Note: the PDK is modified. The flow below ran on ASAP7 with modified .lib files, in which the cells' delays, pin capacitances and power were randomly rescaled. The results are therefore not those of the original ASAP7. The other PDK files (.lef, .gds, wire RC) are unchanged.

[src/rtl/hazard_pkg.sv]
// Shared types for the hazard scheduler: in-flight list entries, list slot
// indices and the bundled pipeline stall/flush controls.
package hazard_pkg;

  localparam int HZ_EX  = 0;
  localparam int HZ_MEM = 1;
  localparam int HZ_WB  = 2;

  typedef struct packed {
    logic       valid;
    logic [4:0] rd;
    logic       is_load;
  } hz_entry_t;

  typedef struct packed {
    logic pc_stall;
    logic if_id_stall;
    logic if_id_flush;
    logic id_ex_stall;
    logic id_ex_flush;
    logic ex_mem_stall;
    logic mem_wb_stall;
  } hz_ctrl_t;

endpackage

[src/rtl/pipeline_hazard_ctrl_if.sv]
// Bus between the pipeline datapath (master) and the hazard scheduler (slave):
// ID-stage operand info and events in, stall/flush controls and counters out.
interface pipeline_hazard_ctrl_if #(parameter int CNT_W = 32);

  logic             id_valid;
  logic [4:0]       id_rs1_addr;
  logic [4:0]       id_rs2_addr;
  logic             id_uses_rs1;
  logic             id_uses_rs2;
  logic [4:0]       id_rd_addr;
  logic             id_reg_write;
  logic             id_mem_read;
  logic             ex_redirect;
  logic             mem_busy;
  logic             pc_stall;
  logic             if_id_stall;
  logic             if_id_flush;
  logic             id_ex_stall;
  logic             id_ex_flush;
  logic             ex_mem_stall;
  logic             mem_wb_stall;
  logic [CNT_W-1:0] stall_cnt;
  logic [CNT_W-1:0] flush_cnt;

  modport master (
    output id_valid, id_rs1_addr, id_rs2_addr, id_uses_rs1, id_uses_rs2,
           id_rd_addr, id_reg_write, id_mem_read, ex_redirect, mem_busy,
    input  pc_stall, if_id_stall, if_id_flush, id_ex_stall, id_ex_flush,
           ex_mem_stall, mem_wb_stall, stall_cnt, flush_cnt
  );

  modport slave (
    input  id_valid, id_rs1_addr, id_rs2_addr, id_uses_rs1, id_uses_rs2,
           id_rd_addr, id_reg_write, id_mem_read, ex_redirect, mem_busy,
    output pc_stall, if_id_stall, if_id_flush, id_ex_stall, id_ex_flush,
           ex_mem_stall, mem_wb_stall, stall_cnt, flush_cnt
  );

endinterface

[src/rtl/hazard_scoreboard.sv]
// Three-entry EX/MEM/WB list of destination registers in flight, with
// freeze, bubble insertion and a per-slot source-operand match vector.
module hazard_scoreboard
  import hazard_pkg::*;
(
  input  logic      clk,
  input  logic      reset,
  input  logic      freeze,
  input  logic      bubble,
  input  hz_entry_t ins,
  input  logic [4:0] rs1_addr,
  input  logic [4:0] rs2_addr,
  input  logic      uses_rs1,
  input  logic      uses_rs2,
  output logic [2:0] match,
  output logic      ex_is_load
);

  hz_entry_t list [3];

  always_ff @(posedge clk) begin
    if (!reset) begin
      for (int i = 0; i < 3; i++) list[i] <= '0;
    end else if (!freeze) begin
      list[HZ_WB]  <= list[HZ_MEM];
      list[HZ_MEM] <= list[HZ_EX];
      list[HZ_EX]  <= bubble ? '0 : ins;
    end
  end

  always_comb begin
    match = '0;
    for (int i = 0; i < 3; i++) begin
      match[i] = list[i].valid &&
                 ((uses_rs1 && (rs1_addr == list[i].rd)) ||
                  (uses_rs2 && (rs2_addr == list[i].rd)));
    end
  end

  assign ex_is_load = list[HZ_EX].is_load;

endmodule

[src/rtl/pipeline_hazard_ctrl.sv]
// Hazard scheduler: arbitrates memory back-pressure, EX redirects and RAW
// hazards in ID into stall/flush controls, and counts stall/flush cycles.
module pipeline_hazard_ctrl
  import hazard_pkg::*;
#(
  parameter bit FWD_EN    = 1'b1,
  parameter bit WB_BYPASS = 1'b0,
  parameter int CNT_W     = 32
) (
  input logic clk,
  input logic reset,
  pipeline_hazard_ctrl_if.slave bus
);

  logic             raw_hz;
  logic [2:0]       match;
  logic             ex_is_load;
  hz_entry_t        ins;
  hz_ctrl_t         ctrl;
  logic [CNT_W-1:0] stall_cnt_q;
  logic [CNT_W-1:0] flush_cnt_q;

  // x0 and non-writing instructions never enter the list as valid entries
  assign ins.valid   = bus.id_valid && bus.id_reg_write && (bus.id_rd_addr != 5'd0);
  assign ins.rd      = bus.id_rd_addr;
  assign ins.is_load = bus.id_mem_read;

  hazard_scoreboard u_scoreboard (
    .clk        (clk),
    .reset      (reset),
    .freeze     (bus.mem_busy),
    .bubble     (bus.ex_redirect || raw_hz),
    .ins        (ins),
    .rs1_addr   (bus.id_rs1_addr),
    .rs2_addr   (bus.id_rs2_addr),
    .uses_rs1   (bus.id_uses_rs1),
    .uses_rs2   (bus.id_uses_rs2),
    .match      (match),
    .ex_is_load (ex_is_load)
  );

  // With forwarding only a load in EX is too late; without it any producer counts
  always_comb begin
    if (FWD_EN) begin
      raw_hz = bus.id_valid && match[HZ_EX] && ex_is_load;
    end else begin
      raw_hz = bus.id_valid &&
               (match[HZ_EX] || match[HZ_MEM] || (match[HZ_WB] && !WB_BYPASS));
    end
  end

  always_comb begin
    ctrl = '0;
    if (!reset) begin
      ctrl.if_id_flush = 1'b1;
      ctrl.id_ex_flush = 1'b1;
    end else if (bus.mem_busy) begin
      ctrl.pc_stall     = 1'b1;
      ctrl.if_id_stall  = 1'b1;
      ctrl.id_ex_stall  = 1'b1;
      ctrl.ex_mem_stall = 1'b1;
      ctrl.mem_wb_stall = 1'b1;
    end else if (bus.ex_redirect) begin
      ctrl.if_id_flush = 1'b1;
      ctrl.id_ex_flush = 1'b1;
    end else if (raw_hz) begin
      ctrl.pc_stall    = 1'b1;
      ctrl.if_id_stall = 1'b1;
      ctrl.id_ex_flush = 1'b1;
    end
  end

  always_ff @(posedge clk) begin
    if (!reset) begin
      stall_cnt_q <= '0;
      flush_cnt_q <= '0;
    end else if (!bus.mem_busy) begin
      if (bus.ex_redirect) flush_cnt_q <= flush_cnt_q + CNT_W'(1);
      else if (raw_hz)     stall_cnt_q <= stall_cnt_q + CNT_W'(1);
    end
  end

  assign bus.pc_stall     = ctrl.pc_stall;
  assign bus.if_id_stall  = ctrl.if_id_stall;
  assign bus.if_id_flush  = ctrl.if_id_flush;
  assign bus.id_ex_stall  = ctrl.id_ex_stall;
  assign bus.id_ex_flush  = ctrl.id_ex_flush;
  assign bus.ex_mem_stall = ctrl.ex_mem_stall;
  assign bus.mem_wb_stall = ctrl.mem_wb_stall;
  assign bus.stall_cnt    = stall_cnt_q;
  assign bus.flush_cnt    = flush_cnt_q;

endmodule

[src/flat_wrapper.sv]
// flat-port wrapper written by rule: the top's interface ports become plain ports
module pipeline_hazard_ctrl_flat import hazard_pkg::*;
#(
  parameter bit FWD_EN    = 1'b1,
  parameter bit WB_BYPASS = 1'b0,
  parameter int CNT_W     = 32
)
  (clk, reset, bus_id_valid, bus_id_rs1_addr, bus_id_rs2_addr, bus_id_uses_rs1, bus_id_uses_rs2, bus_id_rd_addr, bus_id_reg_write, bus_id_mem_read, bus_ex_redirect, bus_mem_busy, bus_pc_stall, bus_if_id_stall, bus_if_id_flush, bus_id_ex_stall, bus_id_ex_flush, bus_ex_mem_stall, bus_mem_wb_stall, bus_stall_cnt, bus_flush_cnt);
  pipeline_hazard_ctrl_if #(.CNT_W(CNT_W)) bus_i ();
  input logic clk;
  input logic reset;
  input wire logic [$bits(bus_i.id_valid)-1:0] bus_id_valid;
  input wire logic [$bits(bus_i.id_rs1_addr)-1:0] bus_id_rs1_addr;
  input wire logic [$bits(bus_i.id_rs2_addr)-1:0] bus_id_rs2_addr;
  input wire logic [$bits(bus_i.id_uses_rs1)-1:0] bus_id_uses_rs1;
  input wire logic [$bits(bus_i.id_uses_rs2)-1:0] bus_id_uses_rs2;
  input wire logic [$bits(bus_i.id_rd_addr)-1:0] bus_id_rd_addr;
  input wire logic [$bits(bus_i.id_reg_write)-1:0] bus_id_reg_write;
  input wire logic [$bits(bus_i.id_mem_read)-1:0] bus_id_mem_read;
  input wire logic [$bits(bus_i.ex_redirect)-1:0] bus_ex_redirect;
  input wire logic [$bits(bus_i.mem_busy)-1:0] bus_mem_busy;
  output wire logic [$bits(bus_i.pc_stall)-1:0] bus_pc_stall;
  output wire logic [$bits(bus_i.if_id_stall)-1:0] bus_if_id_stall;
  output wire logic [$bits(bus_i.if_id_flush)-1:0] bus_if_id_flush;
  output wire logic [$bits(bus_i.id_ex_stall)-1:0] bus_id_ex_stall;
  output wire logic [$bits(bus_i.id_ex_flush)-1:0] bus_id_ex_flush;
  output wire logic [$bits(bus_i.ex_mem_stall)-1:0] bus_ex_mem_stall;
  output wire logic [$bits(bus_i.mem_wb_stall)-1:0] bus_mem_wb_stall;
  output wire logic [$bits(bus_i.stall_cnt)-1:0] bus_stall_cnt;
  output wire logic [$bits(bus_i.flush_cnt)-1:0] bus_flush_cnt;
  assign bus_i.id_valid = bus_id_valid;
  assign bus_i.id_rs1_addr = bus_id_rs1_addr;
  assign bus_i.id_rs2_addr = bus_id_rs2_addr;
  assign bus_i.id_uses_rs1 = bus_id_uses_rs1;
  assign bus_i.id_uses_rs2 = bus_id_uses_rs2;
  assign bus_i.id_rd_addr = bus_id_rd_addr;
  assign bus_i.id_reg_write = bus_id_reg_write;
  assign bus_i.id_mem_read = bus_id_mem_read;
  assign bus_i.ex_redirect = bus_ex_redirect;
  assign bus_i.mem_busy = bus_mem_busy;
  assign bus_pc_stall = bus_i.pc_stall;
  assign bus_if_id_stall = bus_i.if_id_stall;
  assign bus_if_id_flush = bus_i.if_id_flush;
  assign bus_id_ex_stall = bus_i.id_ex_stall;
  assign bus_id_ex_flush = bus_i.id_ex_flush;
  assign bus_ex_mem_stall = bus_i.ex_mem_stall;
  assign bus_mem_wb_stall = bus_i.mem_wb_stall;
  assign bus_stall_cnt = bus_i.stall_cnt;
  assign bus_flush_cnt = bus_i.flush_cnt;
  pipeline_hazard_ctrl #(.FWD_EN(FWD_EN), .WB_BYPASS(WB_BYPASS), .CNT_W(CNT_W)) u_core (.clk(clk), .reset(reset), .bus(bus_i));
endmodule
[config.mk]
export PLATFORM = asap7
export DESIGN_NAME = pipeline_hazard_ctrl_flat
export DESIGN_NICKNAME = d
export VERILOG_FILES = /design/src/rtl/hazard_pkg.sv /design/src/rtl/pipeline_hazard_ctrl_if.sv /design/src/rtl/hazard_scoreboard.sv /design/src/rtl/pipeline_hazard_ctrl.sv /design/src/flat_wrapper.sv
export SDC_FILE = /design/constraint.sdc
export NUM_CORES = 1
export LEC_CHECK = 0
export ABC_AREA = 1
export ABC_CLOCK_PERIOD_IN_PS = 260
export BUFFER_PORTS_ARGS = -buffer_cell BUFx4_ASAP7_75t_R
export CORE_MARGIN = 3
export CORE_UTILIZATION = 38
export CORNER = TC
export DETAILED_ROUTE_END_ITERATION = 6
export HOLD_SLACK_MARGIN = 10.0
export PLACE_DENSITY_LB_ADDON = 0.05
export SLEW_MARGIN = 20
export SYNTH_ARGS = -nofsm -noshare
export SYNTH_HDL_FRONTEND = slang
export SYNTH_SLANG_ARGS = --single-unit
export TC_NLDM_LIB_FILES = /design/modified/asap7sc7p5t_AO_RVT_TT_nldm_211120.lib /design/modified/asap7sc7p5t_INVBUF_RVT_TT_nldm_220122.lib /design/modified/asap7sc7p5t_OA_RVT_TT_nldm_211120.lib /design/modified/asap7sc7p5t_SIMPLE_RVT_TT_nldm_211120.lib /design/modified/asap7sc7p5t_SEQ_RVT_TT_nldm_220123.lib
[constraint.sdc]
# times in ps, capacitances in fF
create_clock -name clk -period 260 [get_ports clk]
set_clock_uncertainty 20 [all_clocks]
set_input_delay 52 -clock clk [delete_from_list [all_inputs] [get_ports clk]]
set_output_delay 52 -clock clk [all_outputs]
set_load 2 [all_outputs]
[asap7_excerpts/config.mk]
# From asap7/config.mk (excerpt)
# The design's config.mk overrides what is set with ?=.
export DONT_USE_CELLS          = *x1p*_ASAP7* *xp*_ASAP7*
export DONT_USE_CELLS          += SDF* ICG*
export PLACE_DENSITY ?= 0.60
export MIN_ROUTING_LAYER       ?= M2
export MIN_CLK_ROUTING_LAYER   ?= M4
export MAX_ROUTING_LAYER       ?= M7
[asap7_excerpts/tech.lef]
# From asap7/lef/asap7_tech_1x_201209.lef (excerpt)
LAYER M1
  TYPE ROUTING ;
  DIRECTION VERTICAL ;
  PITCH 0.036 ;
  WIDTH 0.018 ;
END M1
LAYER M2
  TYPE ROUTING ;
  DIRECTION HORIZONTAL ;
  WIDTH 0.018 ;
  PITCH 0.045 0.036 ;
END M2
LAYER M3
  TYPE ROUTING ;
  DIRECTION VERTICAL ;
  PITCH 0.036 ;
  WIDTH 0.018 ;
END M3
LAYER M4
  TYPE ROUTING ;
  DIRECTION HORIZONTAL ;
  PITCH 0.048 ;
  WIDTH 0.024 ;
END M4
LAYER M5
  TYPE ROUTING ;
  DIRECTION VERTICAL ;
  PITCH 0.048 ;
  WIDTH 0.024 ;
END M5
LAYER M6
  TYPE ROUTING ;
  DIRECTION HORIZONTAL ;
  PITCH 0.064 ;
  WIDTH 0.032 ;
END M6
LAYER M7
  TYPE ROUTING ;
  DIRECTION VERTICAL ;
  PITCH 0.064 ;
  WIDTH 0.032 ;
  TYPE ROUTING ;
  DIRECTION VERTICAL ;
END M7
# From asap7/lef/asap7sc7p5t_28_R_1x_220121a.lef (excerpt)
SITE asap7sc7p5t
  CLASS CORE ;
  SIZE 0.054 BY 0.270 ;
END asap7sc7p5t
[asap7_excerpts/setRC.tcl]
# From asap7/setRC.tcl (excerpt)
# Resistance in kohm and capacitance in fF, per um of wire. Final timing uses extracted values instead.
set_layer_rc -layer M2 -resistance 4.62311E-02 -capacitance 1.84542E-01
set_layer_rc -layer M3 -resistance 3.63251E-02 -capacitance 1.53955E-01
set_layer_rc -layer M4 -resistance 2.03083E-02 -capacitance 1.89434E-01
set_layer_rc -layer M5 -resistance 1.93005E-02 -capacitance 1.71593E-01
set_layer_rc -layer M6 -resistance 1.18619E-02 -capacitance 1.76146E-01
set_layer_rc -layer M7 -resistance 1.25311E-02 -capacitance 1.47030E-01
set_wire_rc -signal -resistance 3.23151E-02 -capacitance 1.73323E-01
set_wire_rc -clock -resistance 5.13971E-02 -capacitance 1.44549E-01
[asap7_excerpts/modified/cells.lib]
/* modified .lib: these are not the original PDK's values */
/* Excerpt of the modified library that the flow read. Cells: for some kinds of gate, the type with
   the most total area after synthesis. Some cells of the worst setup path after synthesis are
   included. Some of that path's arcs have their delay table, with only the index points near the
   path's slews and loads. Of an arc's conditions, only those that set its delay on the path are
   kept. The other tables are samples, cut to their first index points. Units and nominal
   conditions, the same in each file, are given once. Other cells, attributes and tables are
   omitted. */
/* /design/modified/asap7sc7p5t_AO_RVT_TT_nldm_211120.lib (modified) */
library (asap7sc7p5t_AO_RVT_TT_nldm_211120) {
  delay_model : table_lookup;
  capacitive_load_unit (1,ff);
  leakage_power_unit : "1pW";
  time_unit : "1ps";
  voltage_unit : "1V";
  input_threshold_pct_fall : 50;
  input_threshold_pct_rise : 50;
  nom_voltage : 0.7;
  output_threshold_pct_fall : 50;
  output_threshold_pct_rise : 50;
  slew_lower_threshold_pct_fall : 10;
  slew_lower_threshold_pct_rise : 10;
  slew_upper_threshold_pct_fall : 90;
  slew_upper_threshold_pct_rise : 90;
  lu_table_template (delay_template_7x7_x1) {
    variable_1 : input_net_transition;
    variable_2 : total_output_net_capacitance;
  }
  cell (AOI21x1_ASAP7_75t_R) {
    area : 0.11664;
    leakage_power () {
      value : 115.533;
    }
    pin (Y) {
      direction : output;
      function : "(!A1 * !B) + (!A2 * !B)";
      timing () {
        related_pin : "A1";
        timing_sense : negative_unate;
        timing_type : combinational;
        cell_rise (delay_template_7x7_x1) {
          index_1 ("5, 10");
          index_2 ("0.36, 0.72, 1.44");
          values ( \
            "8.71743, 10.3477, 13.4802", \
            "10.0481, 11.6629, 14.8141" \
          );
        }
      }
    }
    pin (A1) {
      direction : input;
      capacitance : 1.30165;
      rise_capacitance : 1.28563;
      fall_capacitance : 1.30165;
    }
    pin (A2) {
      direction : input;
      capacitance : 1.12705;
      rise_capacitance : 1.12705;
      fall_capacitance : 1.12608;
    }
    pin (B) {
      direction : input;
      capacitance : 1.32721;
      rise_capacitance : 1.32721;
      fall_capacitance : 1.32491;
    }
  }
}
/* /design/modified/asap7sc7p5t_INVBUF_RVT_TT_nldm_220122.lib (modified) */
library (asap7sc7p5t_INVBUF_RVT_TT_nldm_211120) {
  lu_table_template (delay_template_7x7_x1) {
    variable_1 : input_net_transition;
    variable_2 : total_output_net_capacitance;
  }
  power_lut_template (power_template_7x7_x1) {
    variable_1 : input_transition_time;
    variable_2 : total_output_net_capacitance;
  }
  cell (BUFx12f_ASAP7_75t_R) {
    area : 0.26244;
    leakage_power () {
      value : 769.432;
    }
    pin (Y) {
      direction : output;
      function : "A";
    }
    pin (A) {
      direction : input;
      capacitance : 2.9286;
      rise_capacitance : 2.9286;
      fall_capacitance : 2.92676;
    }
  }
  cell (BUFx4f_ASAP7_75t_R) {
    area : 0.11664;
    pin (Y) {
      direction : output;
      function : "A";
      timing () {
        related_pin : "A";
        timing_sense : positive_unate;
        timing_type : combinational;
        cell_rise (delay_template_7x7_x1) {
          index_1 ("5, 10, 20, 40");
          index_2 ("5.76, 11.52, 23.04");
          values ( \
            "20.7061, 27.0498, 39.2607", \
            "22.54, 28.8912, 41.1035", \
            "25.969, 32.2821, 44.4165", \
            "31.4404, 37.8338, 50.1118" \
          );
        }
      }
    }
    pin (A) {
      direction : input;
      capacitance : 1.25524;
      rise_capacitance : 1.25524;
      fall_capacitance : 1.25469;
    }
  }
  cell (INVx1_ASAP7_75t_R) {
    area : 0.04374;
    leakage_power () {
      value : 50.6472;
    }
    pin (Y) {
      direction : output;
      function : "!A";
      timing () {
        related_pin : "A";
        timing_sense : negative_unate;
        timing_type : combinational;
        cell_rise (delay_template_7x7_x1) {
          index_1 ("10, 20");
          index_2 ("0.72, 1.44");
          values ( \
            "6.43753, 8.59577", \
            "8.57897, 11.2988" \
          );
        }
      }
      internal_power () {
        related_pin : "A";
        rise_power (power_template_7x7_x1) {
          index_1 ("5, 10, 20");
          index_2 ("0.72, 1.44");
          values ( \
            "0.173854, 0.178403", \
            "0.166219, 0.17051", \
            "0.163542, 0.166255" \
          );
        }
      }
    }
    pin (A) {
      direction : input;
      capacitance : 0.576533;
      rise_capacitance : 0.576533;
      fall_capacitance : 0.576272;
    }
  }
}
/* /design/modified/asap7sc7p5t_OA_RVT_TT_nldm_211120.lib (modified) */
library (asap7sc7p5t_OA_RVT_TT_nldm_211120) {
  lu_table_template (delay_template_7x7_x1) {
    variable_1 : input_net_transition;
    variable_2 : total_output_net_capacitance;
  }
  cell (OAI21x1_ASAP7_75t_R) {
    area : 0.11664;
    leakage_power () {
      value : 96.6586;
    }
    pin (Y) {
      direction : output;
      function : "(!A1 * !A2) + (!B)";
      timing () {
        related_pin : "A2";
        timing_sense : negative_unate;
        timing_type : combinational;
        cell_fall (delay_template_7x7_x1) {
          index_1 ("5, 10");
          index_2 ("0.72, 1.44, 2.88");
          values ( \
            "5.63577, 7.11945, 10.051", \
            "6.49677, 7.99311, 10.9405" \
          );
        }
      }
    }
    pin (A1) {
      direction : input;
      capacitance : 1.07903;
      rise_capacitance : 1.07903;
      fall_capacitance : 1.06414;
    }
    pin (A2) {
      direction : input;
      capacitance : 0.923922;
      rise_capacitance : 0.923922;
      fall_capacitance : 0.923849;
    }
    pin (B) {
      direction : input;
      capacitance : 1.21317;
      rise_capacitance : 1.21109;
      fall_capacitance : 1.21317;
    }
  }
}
/* /design/modified/asap7sc7p5t_SIMPLE_RVT_TT_nldm_211120.lib (modified) */
library (asap7sc7p5t_SIMPLE_RVT_TT_nldm_211120) {
  lu_table_template (delay_template_7x7_x1) {
    variable_1 : input_net_transition;
    variable_2 : total_output_net_capacitance;
  }
  power_lut_template (power_template_7x7_x1) {
    variable_1 : input_transition_time;
    variable_2 : total_output_net_capacitance;
  }
  cell (AND3x1_ASAP7_75t_R) {
    area : 0.08748;
    leakage_power () {
      value : 52.3952;
    }
    pin (Y) {
      direction : output;
      function : "(A * B * C)";
      timing () {
        related_pin : "A";
        timing_sense : positive_unate;
        timing_type : combinational;
        cell_rise (delay_template_7x7_x1) {
          index_1 ("5, 10");
          index_2 ("0.72, 1.44");
          values ( \
            "19.7129, 23.117", \
            "20.8791, 24.3258" \
          );
        }
      }
    }
    pin (A) {
      direction : input;
      capacitance : 0.690013;
      rise_capacitance : 0.689249;
      fall_capacitance : 0.690013;
    }
    pin (B) {
      direction : input;
      capacitance : 0.647028;
      rise_capacitance : 0.647028;
      fall_capacitance : 0.633088;
    }
    pin (C) {
      direction : input;
      capacitance : 0.646179;
      rise_capacitance : 0.646179;
      fall_capacitance : 0.630954;
    }
  }
  cell (NAND2x1_ASAP7_75t_R) {
    area : 0.08748;
    leakage_power () {
      value : 84.849;
    }
    pin (Y) {
      direction : output;
      function : "(!A) + (!B)";
      timing () {
        related_pin : "A";
        timing_sense : negative_unate;
        timing_type : combinational;
        cell_rise (delay_template_7x7_x1) {
          index_1 ("10, 20, 40");
          index_2 ("0.72, 1.44");
          values ( \
            "13.6645, 17.124", \
            "17.7983, 21.1926", \
            "24.1046, 28.6119" \
          );
        }
      }
    }
    pin (A) {
      direction : input;
      capacitance : 0.990183;
      rise_capacitance : 0.990183;
      fall_capacitance : 0.953971;
    }
    pin (B) {
      direction : input;
      capacitance : 0.990331;
      rise_capacitance : 0.988843;
      fall_capacitance : 0.990331;
    }
  }
  cell (NOR2x1_ASAP7_75t_R) {
    area : 0.08748;
    leakage_power () {
      value : 78.7803;
    }
    pin (Y) {
      direction : output;
      function : "(!A * !B)";
      internal_power () {
        related_pin : "B";
        rise_power (power_template_7x7_x1) {
          index_1 ("5, 10, 20");
          index_2 ("0.72, 1.44, 2.88");
          values ( \
            "0.237204, 0.241853, 0.245194", \
            "0.229684, 0.236837, 0.238821", \
            "0.22452, 0.228332, 0.232567" \
          );
        }
      }
    }
    pin (A) {
      direction : input;
      capacitance : 1.16158;
      rise_capacitance : 1.11794;
      fall_capacitance : 1.16158;
    }
    pin (B) {
      direction : input;
      capacitance : 1.17993;
      rise_capacitance : 1.17993;
      fall_capacitance : 1.17706;
    }
  }
  cell (NOR2x2_ASAP7_75t_R) {
    area : 0.1458;
    pin (Y) {
      direction : output;
      function : "(!A * !B)";
      timing () {
        related_pin : "B";
        timing_sense : negative_unate;
        timing_type : combinational;
        cell_fall (delay_template_7x7_x1) {
          index_1 ("20, 40, 80");
          index_2 ("11.52, 23.04, 46.08");
          values ( \
            "19.4291, 31.8156, 56.5085", \
            "24.161, 36.4921, 61.1444", \
            "32.2656, 46.1567, 70.9084" \
          );
        }
      }
    }
    pin (A) {
      direction : input;
      capacitance : 2.23972;
      rise_capacitance : 2.16066;
      fall_capacitance : 2.23972;
    }
    pin (B) {
      direction : input;
      capacitance : 2.37896;
      rise_capacitance : 2.37896;
      fall_capacitance : 2.37048;
    }
  }
  cell (OR3x1_ASAP7_75t_R) {
    area : 0.08748;
    leakage_power () {
      value : 70.1384;
    }
    pin (Y) {
      direction : output;
      function : "(A) + (B) + (C)";
      timing () {
        related_pin : "A";
        timing_sense : positive_unate;
        timing_type : combinational;
        cell_rise (delay_template_7x7_x1) {
          index_1 ("5, 10");
          index_2 ("0.72, 1.44, 2.88");
          values ( \
            "15.5665, 19.147, 25.9514", \
            "17.5271, 21.1008, 27.916" \
          );
        }
      }
    }
    pin (A) {
      direction : input;
      capacitance : 0.751216;
      rise_capacitance : 0.751216;
      fall_capacitance : 0.748553;
    }
    pin (B) {
      direction : input;
      capacitance : 0.702389;
      rise_capacitance : 0.688014;
      fall_capacitance : 0.702389;
    }
    pin (C) {
      direction : input;
      capacitance : 0.702752;
      rise_capacitance : 0.687036;
      fall_capacitance : 0.702752;
    }
  }
  cell (XOR2x2_ASAP7_75t_R) {
    area : 0.16038;
    leakage_power () {
      value : 143.577;
    }
    pin (Y) {
      direction : output;
      function : "(A * !B) + (!A * B)";
      timing () {
        related_pin : "A";
        timing_sense : positive_unate;
        timing_type : combinational;
        when : "!B";
        cell_fall (delay_template_7x7_x1) {
          index_1 ("20, 40");
          index_2 ("1.44, 2.88");
          values ( \
            "37.2231, 41.5945", \
            "45.1199, 49.4938" \
          );
        }
      }
    }
    pin (A) {
      direction : input;
      capacitance : 1.0958;
      rise_capacitance : 0.998585;
      fall_capacitance : 1.0958;
    }
    pin (B) {
      direction : input;
      capacitance : 1.15672;
      rise_capacitance : 1.15672;
      fall_capacitance : 1.14756;
    }
  }
}
/* /design/modified/asap7sc7p5t_SEQ_RVT_TT_nldm_220123.lib (modified) */
library (asap7sc7p5t_SEQ_RVT_TT_nldm_220123) {
  lu_table_template (delay_template_7x7) {
    variable_1 : input_net_transition;
    variable_2 : total_output_net_capacitance;
  }
  power_lut_template (passive_power_template_7x1) {
    variable_1 : input_transition_time;
  }
  cell (DFFHQNx1_ASAP7_75t_R) {
    area : 0.2916;
    leakage_power () {
      value : 250.413;
    }
    pin (QN) {
      direction : output;
      function : "IQN";
      timing () {
        related_pin : "CLK";
        timing_sense : non_unate;
        timing_type : rising_edge;
        cell_fall (delay_template_7x7) {
          index_1 ("5, 10, 20");
          index_2 ("2.88, 5.76");
          values ( \
            "55.4082, 67.0889", \
            "57.0421, 68.7232", \
            "60.117, 71.8011" \
          );
        }
      }
    }
    pin (CLK) {
      direction : input;
      capacitance : 0.607662;
      rise_capacitance : 0.607318;
      fall_capacitance : 0.607662;
      internal_power () {
        when : "(!D * !QN)";
        fall_power (passive_power_template_7x1) {
          index_1 ("5, 10");
          values ( \
            "0.568099, 0.564701" \
          );
        }
      }
    }
    pin (D) {
      direction : input;
      capacitance : 0.715292;
      rise_capacitance : 0.715292;
      fall_capacitance : 0.711304;
    }
    ff (IQN,IQNN) {
      clocked_on : "CLK";
      next_state : "!D";
    }
  }
}
# results with the modified .lib
## The excerpt's cells in the synthesized netlist

Cells by type:

| cell | number | area of all instances (um2) |
|---|---|---|
| DFFHQNx1 | 71 | 20.704 |
| NOR2x1 | 97 | 8.486 |
| INVx1 | 188 | 8.223 |
| OAI21x1 | 63 | 7.348 |
| NAND2x1 | 53 | 4.636 |
| AND3x1 | 38 | 3.324 |
| XOR2x2 | 18 | 2.887 |
| AOI21x1 | 11 | 1.283 |
| OR3x1 | 7 | 0.612 |
| BUFx12f | 2 | 0.525 |
| BUFx4f | 2 | 0.233 |
| NOR2x2 | 1 | 0.146 |
| types not in the excerpt (18) | 121 | 13.457 |
| all cells | 672 | 71.865 |

## Cell delays on the worst setup path before layout

No wires, ideal clock.

| launch | value |
|---|---|
| path type | register to register |
| clock arrival at the launching flip-flop | 0.0 ps |

Arc by arc:

| cell | timing arc | edge in and out | slew at the input (ps) | fanout | load capacitance (fF) | arc delay (ps) |
|---|---|---|---|---|---|---|
| DFFHQNx1 | CLK to QN | rise to fall | 0.0 | 3 | 3.85 | 57.7 |
| XOR2x2 | A to Y | fall to fall | 38.6 | 1 | 0.95 | 43.1 |
| NAND2x1 | A to Y | fall to rise | 12.9 | 1 | 1.37 | 18.0 |
| NOR3x1 | C to Y | rise to fall | 22.0 | 1 | 1.06 | 12.4 |
| OAI21x1 | A1 to Y | fall to rise | 13.0 | 8 | 8.06 | 29.4 |
| NOR2x2 | B to Y | rise to fall | 53.8 | 10 | 12.00 | 27.5 |
| INVx5 | A to Y | fall to rise | 33.5 | 3 | 5.44 | 12.1 |
| BUFx4f | A to Y | rise to rise | 13.7 | 10 | 9.67 | 28.1 |
| NAND2x1 | B to Y | rise to fall | 26.4 | 1 | 0.58 | 11.8 |
| INVx1 | A to Y | fall to rise | 13.3 | 1 | 0.92 | 7.8 |
| OAI21x1 | A2 to Y | rise to fall | 9.1 | 1 | 0.58 | 6.0 |
| INVx1 | A to Y | fall to rise | 13.5 | 1 | 0.72 | 7.2 |

| at the end point | value |
|---|---|
| data arrival time | 261.2 ps |
| data required time | 224.6 ps |
| slack | -36.5 ps |

# results with the modified .lib
==> out/results.ini <==
[power]
finalPower_mw = 0.6137
p_per_area_nw_per_um2 = 5986
p_leak_nw = 110.7
irDropWorstVdd_v = 0.002487

[setup_path]
critPathTopFamily = flip-flops
worst-path-buf-inv = 2
end_kind = output port
path_cells = XOR2x2 > NAND2x1 > NOR3x1 > OAI21x1 > AO21x1 > INVx2 > BUFx6f
worst-setup-path-type = flip-flop to output port
slowest_stage = DFFHQNx1
crit_fanout = 4
crit_arrival_ps = 280
worstPathRequired_ps = 188
max_stage_delay_ps = 66
start_kind = flip-flop

[layout]
final_common_cell = INVx1
mostFrequentLayoutCells = 133 x INVx1, 120 x BUFx3, 95 x NOR2x1, 78 x BUFx4, 70 x DFFHQNx1
fin_area_um2 = 102.5
layout-drive-gt1-share_pct = 45.39
nNetsFinal = 942
fin_util_pct = 55.37
syn_to_final_growth_pct = 42.67
final.fill_count = 1079
num_antenna_cells = 0

[synthesis]
ys_types = 30
ys_ff_latch = 71
syn_area_um2 = 71.87
synth_xor_area_share_pct = 4.930
syn_inst = 672
seq_area_frac_synth_pct = 28.81
synth-async-reset-ratio_pct = 0
synth-compound-area-share_pct = 18.64
yosysWarnings = 1
synth_comb_area_leader = simple AND/OR/NAND/NOR gates
avgSynthCellArea_um2 = 0.1069
synth_nets = 696
ys_dominant_reg_cell = DFFHQNx1
synthAdderAreaFrac_pct = 0
synthSimpleGateAreaFrac_pct = 32.93

[sta]
relSlewSlack_pct = 55.39
hold_slack_ps = 16.50
finalSetupViolations = 35
worst_slack_ps = -91.81
hold_viol = 0
timing.fmax_ghz = 2.842
rsz0062_at_grt = yes
fin_crit_ps = 351.8
tightest_slew_ps = 142.8
fin_crit_sh_pct = 135.3
slew_viol_final = 0

[global_routing]
grt_usage_pct = 5.762
grt_pass1_wl_um = 2860
grt_pass1_vias = 5744
overflow = 0
grt_max_degree = 48

[placed_design]
gp_congestion = 0.5403
dp_hpwl_um = 1389
place_ws_ps = -41.91
placed_cell_area_um2 = 89.39
io_buffer_count = 94

[floorplan]
dieArea_um2 = 390.1
chipHeight_um = 19.75
die_w_um = 19.75
io_pins = 95
start_util_pct = 38.81
coreArea_um2 = 185.2
std_cell_rows = 50

[status]
violations = negative setup slack
status = finished with violations

[cts]
clkTransAtPathRegs_ps = 26
clk_latency_ps = 72
cts.path.max_buffers = 2
numCtsBuffers = 9
cts_sinks = 71
cts_max_level = 3
clock-root-buffer = BUFx4
cts_tree = done

[routing]
via_per_inst = 5.752
drtAntennaViolNets = 0
wl_um = 1861
firstDrtPassIters = 4
wire_per_inst_um = 1.823
num_vias = 5873
first_iter_violations = 56
remaining_drc_errors = 0

[worst_hold_path]
worstHoldPathType = primary input to flip-flop

[job]
maxCapViolCount = 0

## metrics by stage
step / instances / TNS [ps]
finish: 1021 / -1725
global route: 1021 / -2142
CTS: 1000 / -1977
detailed placement: 924 / -1421
global placement: 924 / -1276
floorplan: 672 / -854.5
## per-layer routing
metal / vias up / GRT usage (%) / routed length (µm)
M1: 2520 / - / -
M2: 3081 / 10.73 / 671
M3: 209 / 12.21 / 927
M4: 63 / 3.308 / 198
M5: 0 / 1.704 / 64
M6: 0 / 0 / 0
M7: - / 0 / 0
## state kept, by name, summed over array words and instances, names as in the netlist
| signal | flops |
|---|---|
| u_core.bus.flush_cnt | 32 |
| u_core.bus.stall_cnt | 32 |
| u_core.u_scoreboard.list | 7 |
## power breakdown
part	switching (mW)	internal (mW)	leakage (nW)	total, mW
clock network	0.134	0.0914	1.39	0.226
registers	0.00203	0.320	17.0	0.322
logic	0.0302	0.0359	92.3	0.0663
total	0.167	0.447	111	0.614
## what timing repair did
item                                    4_1_cts  5_1_grt
hold buffers                                 14        0
pin swaps                                    21       23
endpoints found under the setup margin       69       88
cloned                                       10        0
setup buffers                                41       25
gates resized for setup                     105       71
hold endpoints to repair                      7        0
## cell usage after synthesis (all sizes together), types with 3 or more instances
| cell | count | area [µm²] |
|---|---|---|
| AND2 | 13 | 1.137 |
| AND3 | 38 | 3.324 |
| AND4 | 9 | 0.9185 |
| AO21 | 12 | 1.050 |
| AOI21 | 11 | 1.283 |
| BUF | 14 | 1.531 |
| DFFHQN | 71 | 20.70 |
| INV | 201 | 9.025 |
| NAND2 | 53 | 4.636 |
| NAND3 | 3 | 0.4811 |
| NOR2 | 98 | 8.631 |
| NOR3 | 21 | 3.368 |
| OA21 | 21 | 2.143 |
| OAI21 | 63 | 7.348 |
| OAI22 | 7 | 1.021 |
| OR3 | 7 | 0.6124 |
| XNOR2 | 4 | 0.6561 |
| XOR2 | 18 | 2.887 |
## cells by family (layout without fill, tap and decap cells)
| group | after synthesis | count (layout) |
|---|---|---|
| buffers and inverters | 215 | 464 |
| XOR/XNOR | 22 | 22 |
| flip-flops | 71 | 71 |
| AND/OR/NAND/NOR | 247 | 247 |
| AO/OA/AOI/OAI | 117 | 117 |
## worst paths after layout
check / start / endpoint / slack (ps) / depth (start not counted)
worst max register to register: u_core.u_scoreboard.list[0][5] / u_core.bus.stall_cnt[17] / -58 / 11
worst max-delay path: u_core.u_scoreboard.list[0][5] / bus_pc_stall / -92 / 7
worst min register to register: u_core.u_scoreboard.list[0][0] / u_core.u_scoreboard.list[0][0] / 30 / 1
worst min-delay path: bus_id_mem_read / u_core.u_scoreboard.list[0][0] / 16 / 5
## layout make-up
cell class	count	area, µm²	share of cell area, %
tap	100	2.916	2.844
clock buffer	11	1.152	1.123
sequential	71	20.72	20.21
inverter	201	10.03	9.784
multi-input combinational	386	42.47	41.42
timing repair inverter	7	0.7727	0.7537
timing repair buffer	242	24.30	23.71
clock inverter	3	0.1604	0.1564
## tightest hold or removal path: stages
cell	delay [ps]
BUFx2	16
BUFx4	25
BUFx2	19
INVx1	6
OAI22x1	5
No activity file was read; power rests on OpenSTA's default activity.
